==> config.mk <==
export PLATFORM = ihp-sg13g2
export DESIGN_NAME = uart_rx_ctrl
export DESIGN_NICKNAME = d
export VERILOG_FILES = /design/src/rtl/uart_pkg.sv /design/src/rtl/uart_rx_fifo.sv /design/src/rtl/uart_rx_ctrl.sv
export SDC_FILE = /design/constraint.sdc
export NUM_CORES = 1
export LEC_CHECK = 0
export BUFFER_PORTS_ARGS = -buffer_cell sg13g2_buf_2
export CAP_MARGIN = 20
export CORE_AREA = 18 18 132 135
export DETAILED_ROUTE_END_ITERATION = 8
export DIE_AREA = 0 0 150 153
export PLACE_DENSITY = 0.91
export SKIP_CTS_REPAIR_TIMING = 1
export SLEW_MARGIN = 20
export SYNTH_ARGS = -nofsm -noshare
export SYNTH_HDL_FRONTEND = slang
export SYNTH_SLANG_ARGS = --single-unit
==> constraint.sdc <==
create_clock -name clk -period 1.4 [get_ports clk]
set_input_delay 0.28 -clock clk [delete_from_list [all_inputs] [get_ports clk]]
set_output_delay 0.28 -clock clk [all_outputs]
set_load 0.05 [all_outputs]
==> src/rtl/uart_pkg.sv <==
// Shared types and constants for the UART receive controller slice.
package uart_pkg;

  localparam int unsigned ENTRY_W   = 9;
  localparam int unsigned DEF_DEPTH = 4;
  localparam int unsigned DEF_DIVW  = 16;

  typedef enum logic [1:0] {
    ST_OFF  = 2'd0,
    ST_RUN  = 2'd1,
    ST_CAPT = 2'd2
  } rx_state_e;

  typedef struct packed {
    logic       frm_err;
    logic [7:0] data;
  } rx_entry_t;

endpackage

==> src/rtl/uart_rx_fifo.sv <==
// Show-ahead RX FIFO: registered head, count and full/empty flags.
module uart_rx_fifo
  import uart_pkg::*;
#(
  parameter int unsigned DEPTH = DEF_DEPTH,
  parameter int unsigned AW    = 2
) (
  input  logic               clk,
  input  logic               rst_n,
  input  logic               wr_en,
  input  logic [ENTRY_W-1:0] wr_data,
  input  logic               rd_en,
  output logic [ENTRY_W-1:0] rd_data,
  output logic               empty,
  output logic               full,
  output logic [AW:0]        count
);

  localparam int unsigned CW = AW + 1;

  logic [ENTRY_W-1:0] mem [DEPTH];
  logic [AW-1:0]      wr_ptr;
  logic [AW-1:0]      rd_ptr;
  logic [AW-1:0]      rd_ptr_inc;
  logic [CW-1:0]      count_next;
  logic               do_push;
  logic               do_pop;

  assign do_pop     = rd_en && !empty;
  assign do_push    = wr_en && (!full || do_pop);
  assign rd_ptr_inc = rd_ptr + AW'(1);

  always_comb begin
    count_next = count;
    if (do_push && !do_pop)      count_next = count + CW'(1);
    else if (!do_push && do_pop) count_next = count - CW'(1);
  end

  always_ff @(posedge clk) begin
    if (do_push) mem[wr_ptr] <= wr_data;
  end

  // Head register tracks the next entry; bypass when the new head is being written now.
  always_ff @(posedge clk) begin
    if (!rst_n) begin
      wr_ptr  <= '0;
      rd_ptr  <= '0;
      count   <= '0;
      empty   <= 1'b1;
      full    <= 1'b0;
      rd_data <= '0;
    end else begin
      if (do_push) wr_ptr <= wr_ptr + AW'(1);
      if (do_pop)  rd_ptr <= rd_ptr_inc;
      count <= count_next;
      empty <= (count_next == '0);
      full  <= (count_next == CW'(DEPTH));
      if (do_pop)
        rd_data <= (do_push && (rd_ptr_inc == wr_ptr)) ? wr_data : mem[rd_ptr_inc];
      else if (do_push && empty)
        rd_data <= wr_data;
    end
  end

endmodule

==> src/rtl/uart_rx_ctrl.sv <==
// UART receiver sequencer: baud divider, enable/reset control, frame capture and sticky errors.
module uart_rx_ctrl
  import uart_pkg::*;
#(
  parameter int unsigned DEPTH = DEF_DEPTH,
  parameter int unsigned AW    = 2,
  parameter int unsigned DIVW  = DEF_DIVW
) (
  input  logic               clk,
  input  logic               rst_n,
  input  logic               cfg_en,
  input  logic [DIVW-1:0]    cfg_div,
  input  logic               err_clr,
  input  logic               rd_en,
  input  logic               rx_done,
  input  logic               rx_busy,
  input  logic               rx_error,
  input  logic [7:0]         rx_byte,
  output logic               rx_en,
  output logic               rx_rst,
  output logic               bclk_tick,
  output logic [ENTRY_W-1:0] rd_data,
  output logic               fifo_empty,
  output logic               fifo_full,
  output logic [AW:0]        fifo_count,
  output logic               ovr_err,
  output logic               frm_err,
  output logic               line_busy
);

  rx_state_e       state;
  rx_state_e       state_next;
  logic [7:0]      hold_byte;
  logic [DIVW-1:0] div_cnt;
  logic            push_c;
  logic            ovr_set_c;
  logic            frm_set_c;
  rx_entry_t       entry_c;

  always_comb begin
    state_next = state;
    case (state)
      ST_OFF:  if (cfg_en) state_next = ST_RUN;
      ST_RUN:  if (rx_done) state_next = ST_CAPT;
      ST_CAPT: state_next = ST_RUN;
      default: state_next = ST_OFF;
    endcase
    if (!cfg_en) state_next = ST_OFF;
  end

  // A capture cycle with the enable dropped is abandoned entirely.
  assign push_c    = (state == ST_CAPT) && cfg_en;
  assign ovr_set_c = push_c && fifo_full && !rd_en;
  assign frm_set_c = push_c && rx_error;
  assign entry_c   = '{frm_err: rx_error, data: hold_byte};

  always_ff @(posedge clk) begin
    if (!rst_n) begin
      state     <= ST_OFF;
      hold_byte <= '0;
      rx_en     <= 1'b0;
      rx_rst    <= 1'b1;
      div_cnt   <= '0;
      bclk_tick <= 1'b0;
      ovr_err   <= 1'b0;
      frm_err   <= 1'b0;
      line_busy <= 1'b0;
    end else begin
      state     <= state_next;
      rx_en     <= (state_next != ST_OFF);
      rx_rst    <= (state_next == ST_OFF);
      line_busy <= rx_busy;
      if (state == ST_RUN && rx_done) hold_byte <= rx_byte;

      // Divider held at the reload value while off so re-enable starts a full period.
      if (state_next == ST_OFF) begin
        div_cnt   <= cfg_div;
        bclk_tick <= 1'b0;
      end else if (div_cnt == '0) begin
        div_cnt   <= cfg_div;
        bclk_tick <= 1'b1;
      end else begin
        div_cnt   <= div_cnt - DIVW'(1);
        bclk_tick <= 1'b0;
      end

      if (ovr_set_c)    ovr_err <= 1'b1;
      else if (err_clr) ovr_err <= 1'b0;
      if (frm_set_c)    frm_err <= 1'b1;
      else if (err_clr) frm_err <= 1'b0;
    end
  end

  uart_rx_fifo #(
    .DEPTH (DEPTH),
    .AW    (AW)
  ) u_fifo (
    .clk     (clk),
    .rst_n   (rst_n),
    .wr_en   (push_c),
    .wr_data (entry_c),
    .rd_en   (rd_en),
    .rd_data (rd_data),
    .empty   (fifo_empty),
    .full    (fifo_full),
    .count   (fifo_count)
  );

endmodule

==> results.py, run 1 <==
metrics = {
    "clock_tree": {
        "cts_buffers": 17,
        "clock-sinks": 86,
        "clockBufferDepth": 2,
        "cts_max_level": 4,
        "cts.root.buffer_cell": "buf_4",
        "insertion_delay_ns": 0.33,
        "clk_pin_slew_worst_paths_ns": 0.04,
        "cts_tree": "done",
    },
    "logic_synthesis": {
        "synth_largest_type_area_fraction": 0.5728,
        "synth_area_per_cell_um2": 19.46,
        "ys_seq_elements": 86,
        "synth_top_cell_by_area": "dfrbpq_1",
        "synth_warnings": 1,
        "syn_inst": 378,
        "seq_area_frac_synth": 0.5728,
        "netlist_area_um2": 7356,
        "yosys-top-cells-area": "dfrbpq_1 (57%), mux2_1 (6.7%), o21ai_1 (5.7%)",
        "synth.distinct_cells": 28,
    },
    "die": {
        "floorplan.initialDensity": 0.5702,
        "inserted_tap_cell_count": 0,
        "io_pins": 52,
        "design.die.area_um2": 22950,
        "die_height_um": 153,
        "fp-row-count": 30,
        "die_width_um": 150,
        "core_region_area_um2": 12900,
    },
    "routing": {
        "dr.pass1.iters": 4,
        "routedWlPerCell_um": 23.33,
        "metal2_length_um": 7558,
        "metal3_wirelength_um": 5312,
        "via_count": 3206,
        "first_iter_violations": 174,
        "routed-wl-metal4_um": 286,
        "post_drt_via_cell_ratio": 5.684,
        "detail_route.wirelength_um": 13160,
        "drt_drc_violations_left": 0,
        "route.antenna.remaining_nets": 0,
    },
    "critical_path": {
        "critical_path.max_fanout": 5,
        "critPathCaptureType": "flip-flop",
        "startpoint_type": "flip-flop",
        "critical_path.most_common_cell": "or4_1",
        "timing.critical_path.arrival_ns": 1.52,
        "worst_r2r_startpoint": "div_cnt[1]$_SDFF_PN0_",
        "critical_path.slowest_cell": "or4_1",
        "worst-setup-path-type": "flip-flop to flip-flop",
        "crit_path_max_incr_delay_ns": 0.27,
        "worst-endpoint-required_ns": 1.60,
        "crit_path_start": "div_cnt[1]$_SDFF_PN0_",
        "critical_path.cell_chain": "or4_1, or4_1, or4_1, and3_1, nor4_2",
    },
    "timing": {
        "rsz0062_at_grt": "false",
        "timing.final.ws_setup_ns": 0.08226,
        "final.min_clock_period_ns": 1.318,
        "timing_hold_violations_final": 0,
        "timing.fmax_mhz": 758.9,
        "finalClockSkew_ns": 0.003544,
        "finalSetupViolations": 0,
        "timing.max_slew.rel_slack": 0.8777,
        "fanout_violations": 1,
        "layout_worst_path_cycle_share": 0.9412,
        "tightest_slew_ns": 0.3067,
        "report.final.slew_viol_count": 0,
        "final.setup.tns_ns": 0,
    },
    "placement": {
        "detailed_place_hpwl_um": 10360,
        "routabilityCongestion": 0.4732,
        "preCtsSetupSlack_ns": 0.007176,
        "placedCellCount": 537,
        "placement.io_buffers": 51,
    },
    "finish": {
        "final-instance-count-excl-fill": 564,
        "area.growth.synth_to_final_pct": 23.09,
        "fillCellCount": 567,
        "layout.nets": 588,
        "finalCoreUtilization": 0.7018,
        "diodes": 0,
        "drive_gt1_frac": 0.1330,
    },
    "min_path": {
        "holdCritPathClass": "primary input to flip-flop",
        "min_from": "rx_busy",
    },
    "global_route": {
        "grt_pass1_vias": 3239,
        "grt_start_max_net_pins": 17,
        "grt_antenna_before_repair": 0,
        "grt_pass1_wl_um": 20860,
        "grt-ovfl-total": 0,
        "track_usage": 0.08010,
    },
    "flow_run": {
        "max_cap_violations": 0,
    },
    "outcome": {
        "run_status": "complete, but fails checks",
        "violations": "max-fanout violations",
    },
    "pwr": {
        "total_power_mw": 5.486,
        "ir_drop_mv": 7.844,
        "total_leakage_power_nw": 294.9,
        "power.density_nw_per_um2": 606.0,
    },
}
-- stage by stage --
| stage | hold slack (ns) | instance area [µm²] |
|---|---|---|
| global placement | 0.2711 | 8602 |
| finish | 0.1017 | 9054 |
| CTS | 0.08573 | 9048 |
| detailed placement | 0.2778 | 8602 |
| global route | 0.07727 | 9054 |
| floorplan | 0.2622 | 7972 |
-- critical path, delay by kind of cell (launching register included) --
kind          cells  cell delay (ns)
simple gates      5             0.97
flops             1             0.22
-- cell families (layout without fill, tap and decap cells) --
logic type / Yosys count / count (layout) / synth area share
AO/OA/AOI/OAI: 76 / 76 / 0.1024
other: 1 / 86 / 0.0009867
flip-flops: 86 / 86 / 0.5728
AND/OR/NAND/NOR: 127 / 127 / 0.1532
buffers and inverters: 41 / 142 / 0.03577
XOR/XNOR: 11 / 11 / 0.02171
multiplexers: 36 / 36 / 0.1132
-- flip-flops by register name, summed over array words and instances, names as in the netlist, 2 cells and up --
signal	cells
u_fifo.count	3
u_fifo.wr_ptr	2
u_fifo.mem	36
hold_byte	8
u_fifo.rd_data	9
div_cnt	16
u_fifo.rd_ptr	2
state	2
-- worst paths after layout --
kind	to	slack, ns	cells past startpoint
hold / removal	line_busy$_SDFF_PN0_	0.10	2
hold reg to reg	u_fifo.mem[2][5]$_DFFE_PP_	0.29	2
setup reg to reg	div_cnt[14]$_SDFF_PN0_	0.08	5
setup / recovery	div_cnt[14]$_SDFF_PN0_	0.08	5
-- area by class of cell --
type | instances | area [µm²] | area share
sequential | 86 | 4213 | 0.4653
multi-input combinational | 250 | 2878 | 0.3178
timing repair buffer | 91 | 762.0 | 0.08417
tie | 86 | 624.2 | 0.06894
clock buffer | 17 | 391.9 | 0.04329
inverter | 24 | 130.6 | 0.01443
clock inverter | 10 | 54.43 | 0.006012
-- per-layer routing --
| layer | GRT usage | share of wire | vias up |
|---|---|---|---|
| Metal5 | 0 | 0 | - |
| Metal4 | 0.0009745 | 0.022 | 0 |
| Metal3 | 0.1160 | 0.40 | 70 |
| Metal2 | 0.2128 | 0.57 | 1450 |
| Metal1 | - | - | 1686 |
-- power by group --
group          total (mW)  internal (mW)  switching (mW)
sequential           3.51           3.45          0.0564
combinational       0.465          0.193           0.271
clock                1.51          0.883           0.632
-- synth_stat cells, drive strengths merged --
cell,instances
mux2,27
xnor2,7
and2,14
buf,17
tiehi,1
a22oi,3
or4,5
nor2,22
a21o,1
a221oi,10
nand2,36
inv,24
nand3b,4
nor4,4
nor3,11
and3,4
or2,4
o21ai,46
nand4,3
dfrbpq,86
a21oi,16
nand3,3
nor2b,8
xor2,4
mux4,9
nand2b,9
-- cells in the final DEF (no fill, tap or decap), drive strengths merged --
cell and n:
o21ai 46, inv 34, a21o 1, mux2 27
mux4 9, nand3 3, a221oi 10, or2 4
a22oi 3, xor2 4, nor3 11, a21oi 16
and3 4, dfrbpq 86, or4 5, nand3b 4
nor2b 8, nand2b 9, nand4 3, nor4 4
tiehi 86, xnor2 7, and2 14, buf 108
nor2 22, nand2 36
No activity file was read; power rests on OpenSTA's default activity.
==> inputs of run 2 (changes only) <==
Settings changed: CORE_AREA 18 18 132 135 to 18 18 134 137, DIE_AREA 0 0 150 153 to 0 0 152 155, SYNTH_HIERARCHICAL from default to 1.
==> run 2 against run 1 <==
Compared with the run above:
- the flow still finishes with violations (max-fanout violations)
- non-clock buffer count fell by 2
- worst hold slack improved by 0.0029 ns
- register-to-register slack improved by 0.05 ns
- clock power about the same
- synthesized cell count fell by 0.26%
- power is 1.9% lower
- combinational power shrank 18%
- area after synthesis increased by 3.8%
- critical path depth is 1 higher
- highest routed layer is now Metal5
==> results.py, run 2 <==
metrics = {
    "outcome": {
        "run_status": "complete, but fails checks",
        "violations": "max-fanout violations",
    },
    "clock_tree": {
        "clockBufferDepth": 2,
        "clk_pin_slew_worst_paths_ns": 0.04,
        "cts_tree": "done",
        "cts_buffers": 17,
        "cts_max_level": 4,
        "cts.root.buffer_cell": "buf_4",
        "clock-sinks": 86,
        "insertion_delay_ns": 0.35,
    },
    "logic_synthesis": {
        "netlist_area_um2": 7637,
        "ys_seq_elements": 86,
        "synth_area_per_cell_um2": 20.26,
        "synth_largest_type_area_fraction": 0.5517,
        "synth_top_cell_by_area": "dfrbpq_1",
        "synth_warnings": 4,
        "syn_inst": 377,
        "cell_with_the_most_instances_after_synthesis": "dfrbpq_1",
        "yosys_most_used_dff": "dfrbpq_1",
        "yosys-top-cells-count": "dfrbpq_1 (86), mux2_1 (38), nand3_1 (37), a21oi_1 (22), o21ai_1 (21)",
        "seq_area_frac_synth": 0.5517,
        "yosys-top-cells-area": "dfrbpq_1 (55%), mux2_1 (9.0%), mux4_1 (4.5%)",
        "synth.distinct_cells": 35,
    },
    "finish": {
        "drive_gt1_frac": 0.1673,
        "layout.nets": 580,
        "largest_register": "u_fifo/mem",
        "final-instance-count-excl-fill": 556,
        "largest_register_ffs": 36,
        "leading_cell_types_in_the_layout_fill_and_taps_excluded": "dfrbpq_1 (86), tiehi (86), buf_2 (57), mux2_1 (38), nand3_1 (37)",
        "diodes": 0,
        "biggestRegsByFlops": "u_fifo/mem (36), div_cnt (16), u_fifo/rd_data (9)",
        "finalCoreUtilization": 0.6864,
        "fillCellCount": 619,
        "area.growth.synth_to_final_pct": 21.83,
    },
    "timing": {
        "layout_worst_path_cycle_share": 0.9022,
        "report.final.slew_viol_count": 0,
        "finalSetupViolations": 0,
        "tightest_slew_ns": 0.3521,
        "timing.max_slew.rel_slack": 0.8596,
        "final.setup.tns_ns": 0,
        "rsz0062_at_grt": "false",
        "fanout_violations": 1,
        "timing.fmax_mhz": 791.7,
        "timing_hold_violations_final": 0,
        "finalClockSkew_ns": 0.01451,
        "final.min_clock_period_ns": 1.263,
    },
    "die": {
        "die_width_um": 152,
        "floorplan.initialDensity": 0.5634,
        "inserted_tap_cell_count": 0,
        "die_height_um": 155,
        "design.die.area_um2": 23560,
        "core_region_area_um2": 13560,
        "io_pins": 52,
        "fp-row-count": 31,
    },
    "critical_path": {
        "timing.critical_path.arrival_ns": 1.48,
        "critPathCaptureType": "flip-flop",
        "startpoint_type": "flip-flop",
        "worst-endpoint-required_ns": 1.62,
        "critical_path.max_fanout": 8,
        "worst-setup-path-type": "flip-flop to flip-flop",
    },
    "routing": {
        "via_count": 3202,
        "dr.pass1.iters": 4,
        "post_drt_via_cell_ratio": 5.759,
        "first_iter_violations": 211,
        "drt_drc_violations_left": 0,
        "detail_route.wirelength_um": 13360,
        "route.antenna.remaining_nets": 0,
        "routedWlPerCell_um": 24.02,
    },
    "min_path": {
        "holdCritPathClass": "primary input to flip-flop",
    },
    "pwr": {
        "total_leakage_power_nw": 319.9,
        "ir_drop_mv": 6.061,
        "power.density_nw_per_um2": 578.2,
    },
    "placement": {
        "routabilityCongestion": 0.4994,
        "placedCellCount": 529,
        "placement.io_buffers": 51,
        "detailed_place_hpwl_um": 10200,
    },
    "global_route": {
        "grt-ovfl-total": 0,
        "grt_start_max_net_pins": 17,
        "track_usage": 0.08037,
        "grt_antenna_before_repair": 0,
        "grt_pass1_wl_um": 21560,
        "grt_pass1_vias": 3241,
    },
    "flow_run": {
        "max_cap_violations": 0,
    },
}
run 2: cell families after synthesis:
group / after synthesis / share of synthesized area
xor gates and xnor gates: 12 / 0.02281
muxes: 47 / 0.1352
DFF: 86 / 0.5517
buffers and inverters: 30 / 0.03588
and+or+nand+nor: 139 / 0.1737
AOI/OAI and AO/OA: 61 / 0.07882
other: 2 / 0.001901
run 2: final cells by class:
type / instances / area, µm² / share of cell area
timing repair buffer: 89 / 805.6 / 0.08658
sequential: 86 / 4213 / 0.4528
clock inverter: 10 / 54.43 / 0.005850
multi-input combinational: 259 / 3164 / 0.3401
inverter: 9 / 50.80 / 0.005460
tie: 86 / 624.2 / 0.06708
clock buffer: 17 / 391.9 / 0.04212
run 2: path summary, 6_finish.rpt:
| kind | start | to | slack, ns | cells past startpoint |
|---|---|---|---|---|
| setup / recovery | state[0]$_SDFF_PN0_ | u_fifo/count[2]$_SDFF_PN0_ | 0.14 | 6 |
| hold / removal | rx_busy | line_busy$_SDFF_PN0_ | 0.10 | 2 |
| setup reg to reg | state[0]$_SDFF_PN0_ | u_fifo/count[2]$_SDFF_PN0_ | 0.14 | 6 |
| hold reg to reg | u_fifo/mem[0][6]$_DFFE_PP_ | u_fifo/mem[0][6]$_DFFE_PP_ | 0.32 | 1 |
run 2: worst max-delay path: stages, from the launching register on:
cell and delay, ns:
dfrbpq_1 0.21, nor3_2 0.18, buf_2 0.17, nor2b_1 0.18
nand4_1 0.17, a21o_1 0.14, a21oi_1 0.08
run 2: power breakdown:
part	switching (mW)	internal (mW)	total [mW]
combinational	0.217	0.164	0.381
clock	0.632	0.884	1.52
sequential	0.0597	3.42	3.48
total	0.908	4.47	5.38
run 2: metrics by stage:
step / area [µm²] / setup slack (ns) / power [mW] / hold slack, ns
CTS: 9272 / 0.04320 / 5.386 / 0.1003
detailed placement: 8825 / -0.09376 / 3.883 / 0.3106
global route: 9304 / 0.02648 / 5.557 / 0.07427
global placement: 8825 / -0.05054 / 3.864 / 0.3080
finish: 9304 / 0.1369 / 5.380 / 0.1046
floorplan: 8246 / 0.04285 / 3.766 / 0.2986
run 2: routing by layer:
layer | wire length, µm | global-route usage | up-vias
Metal4 | 535 | 0 | 2
Metal5 | 19 | 0 | -
Metal3 | 5249 | 0.1117 | 101
Metal1 | - | - | 1695
Metal2 | 7553 | 0.2255 | 1404
==> inputs of run 3 (changes only) <==
Settings changed: ABC_AREA from default to 1, CORE_AREA 18 18 134 137 to 18 18 137 140, DIE_AREA 0 0 152 155 to 0 0 155 158, PLACE_DENSITY 0.91 to 0.9.
==> run 3 against run 2 <==
Compared with the run above:
- synthesized cell count grew 40%
- via count is 23% higher
- highest routed layer unchanged
- clock skew is 0.0072 ns lower
- die area up 3.9%
- worst setup slack lost 0.44 ns
- sequential share of layout area fell by 2.7 points
- wire length grew 12%
- sequential power grew 5.7%
- global-route usage rose by 0.44 points
- the run ends with max-fanout violations, negative setup slack unresolved
- worst hold slack worse by 0.012 ns
- largest cell class unchanged
- final cell count increased by 33%
- clock power is 3% higher
- critical path type unchanged
==> results.py, run 3 <==
metrics = {
    "clock_tree": {
        "insertion_delay_ns": 0.34,
        "cts_tree": "done",
        "clock-sinks": 86,
        "cts.root.buffer_cell": "buf_4",
        "cts_max_level": 4,
        "cts_buffers": 17,
        "clockBufferDepth": 2,
        "clk_pin_slew_worst_paths_ns": 0.03,
    },
    "timing": {
        "final.setup.tns_ns": -4.293,
        "finalSetupViolations": 17,
        "timing.final.ws_setup_ns": -0.3050,
        "layout_worst_path_cycle_share": 1.218,
        "timing.max_slew.rel_slack": 0.9224,
        "final.min_clock_period_ns": 1.705,
        "tightest_slew_ns": 0.1946,
        "timing_hold_violations_final": 0,
        "fanout_violations": 1,
        "finalClockSkew_ns": 0.007345,
        "rsz0062_at_grt": "true",
        "timing.fmax_mhz": 586.5,
        "report.final.slew_viol_count": 0,
    },
    "die": {
        "inserted_tap_cell_count": 0,
        "design.die.area_um2": 24490,
        "io_pins": 52,
        "floorplan.initialDensity": 0.5582,
        "fp-row-count": 32,
        "die_width_um": 155,
        "die_height_um": 158,
        "core_region_area_um2": 14340,
    },
    "critical_path": {
        "timing.critical_path.max_delay_family": "simple AND/OR/NAND/NOR gates",
        "critical_path.slowest_cell": "dfrbpq_2",
        "timing.critical_path.arrival_ns": 1.93,
        "critical_path.cell_chain": "nor2_2, nand3_1, nor3_2, nand3_1, nor3_2, nand3_1, nor3_2, nand3_1, buf_4, nand2_2, inv_4, buf_16, nor2_2, nor2_2",
        "startpoint_type": "flip-flop",
        "crit_path_max_incr_delay_ns": 0.19,
        "worst-endpoint-required_ns": 1.62,
        "cp_num_buf_inv": 3,
        "critical_path.max_fanout": 7,
        "critical_path.most_common_cell": "nand3_1",
        "critPathCaptureType": "flip-flop",
        "worst-setup-path-type": "flip-flop to flip-flop",
    },
    "logic_synthesis": {
        "yosys_most_used_dff": "dfrbpq_1",
        "synth_top_cell_by_area": "dfrbpq_1",
        "synth_area_per_cell_um2": 15.13,
        "netlist_area_um2": 8005,
        "synth.distinct_cells": 27,
        "yosys-top-cells-count": "nand2_1 (115), dfrbpq_1 (86), inv_1 (64), o21ai_1 (48), nand3_1 (43)",
        "synth_largest_type_area_fraction": 0.5263,
        "cell_with_the_most_instances_after_synthesis": "nand2_1",
        "synth_warnings": 4,
        "ys_seq_elements": 86,
        "yosys-top-cells-area": "dfrbpq_1 (53%), nand2_1 (10%), o21ai_1 (5.4%)",
        "syn_inst": 529,
        "seq_area_frac_synth": 0.5263,
    },
    "routing": {
        "routed-wl-metal4_um": 948,
        "metal2_length_um": 8373,
        "routedWlPerCell_um": 20.28,
        "metal3_wirelength_um": 5600,
        "detail_route.wirelength_um": 14950,
        "dr.pass1.iters": 5,
        "post_drt_via_cell_ratio": 5.343,
        "drt_drc_violations_left": 0,
        "route.antenna.remaining_nets": 0,
        "via_count": 3938,
        "top_layer_used": "Metal5",
        "first_iter_violations": 203,
    },
    "finish": {
        "drive_gt1_frac": 0.1859,
        "largest_register": "u_fifo/mem",
        "final_area_um2": 9908,
        "diodes": 0,
        "biggestRegsByFlops": "u_fifo/mem (36), div_cnt (16), u_fifo/rd_data (9)",
        "largest_register_ffs": 36,
        "area.growth.synth_to_final_pct": 23.78,
        "final_common_cell": "nand2_1",
        "final-instance-count-excl-fill": 737,
        "layout.nets": 756,
        "leading_cell_types_in_the_layout_fill_and_taps_excluded": "nand2_1 (114), tiehi (86), dfrbpq_1 (85), inv_1 (74), buf_2 (60)",
    },
    "flow_run": {
        "max_cap_violations": 0,
    },
    "placement": {
        "routabilityCongestion": 0.5405,
        "place_area_um2": 9230,
        "preCtsSetupSlack_ns": -0.1357,
        "placedCellCount": 696,
        "detailed_place_hpwl_um": 11420,
        "placement.io_buffers": 51,
    },
    "pwr": {
        "total_leakage_power_nw": 336.1,
        "ir_drop_mv": 7.198,
        "power.density_nw_per_um2": 630.9,
    },
    "outcome": {
        "violations": "max-fanout violations, negative setup slack",
        "run_status": "complete, but fails checks",
    },
    "global_route": {
        "grt_pass1_wl_um": 23520,
        "grt_start_max_net_pins": 17,
        "track_usage": 0.08482,
        "grt_pass1_vias": 3782,
        "grt-ovfl-total": 0,
        "grt_antenna_before_repair": 0,
    },
    "min_path": {
        "holdCritPathClass": "primary input to flip-flop",
    },
}
run 3: changes by cell type in the layout (fill, tap and decap cells not counted), sizes merged, moves of 27 or more:
cell / delta
o21ai: +27
buf: +28
nand2: +106
mux2: -38
inv: +58
nor2: +33
run 3: metal layers:
metal   vias to the layer above  track usage
Metal3                      158       0.1144
Metal1                     2053            -
Metal5                        -            0
Metal2                     1725       0.2392
Metal4                        2     0.002891
run 3: final timing paths:
check,startpoint,end,slack [ns],cells past startpoint
max,div_cnt[0]$_SDFF_PN0_,div_cnt[10]$_SDFF_PN0_,-0.31,14
min reg2reg,u_fifo/mem[2][8]$_DFFE_PP_,u_fifo/mem[2][8]$_DFFE_PP_,0.29,2
max reg2reg,div_cnt[0]$_SDFF_PN0_,div_cnt[10]$_SDFF_PN0_,-0.31,14
min,rx_done,state[0]$_SDFF_PN0_,0.09,2
run 3: cell type report:
type	instances	area [µm²]
clock buffers	22	428.2
clock inverters	10	54.43
fillers	668	4433
inverters	67	388.3
multi-input cells	354	3170
flip-flops and latches	86	4215
tie cells	86	624.2
repair buffers	112	1029
run 3: kinds of logic (layout without fill, tap and decap cells):
group,Yosys count,count (layout),share of synthesized area
buffers and inverters,87,211,0.08250
AO/OA/AOI/OAI,86,86,0.1024
XOR/XNOR,12,12,0.02176
flip-flops,86,86,0.5263
other,2,86,0.001813
AND/OR/NAND/NOR,256,256,0.2652
run 3: power breakdown:
| group | internal (mW) | total, mW | switching [mW] |
|---|---|---|---|
| Clock | 0.923 | 1.56 | 0.637 |
| Combinational | 0.350 | 1.01 | 0.660 |
| Sequential | 3.58 | 3.68 | 0.0992 |
run 3: stage by stage:
stage / hold WS [ns] / power [mW] / utilization
6_report: 0.09247 / 6.251 / 0.6909
3_3_place_gp: 0.2785 / 4.643 / 0.6436
3_5_place_dp: 0.2837 / 4.684 / 0.6436
5_1_grt: 0.05884 / 6.488 / 0.6909
2_1_floorplan: 0.2677 / 4.409 / -
4_1_cts: 0.07610 / 6.243 / 0.6773
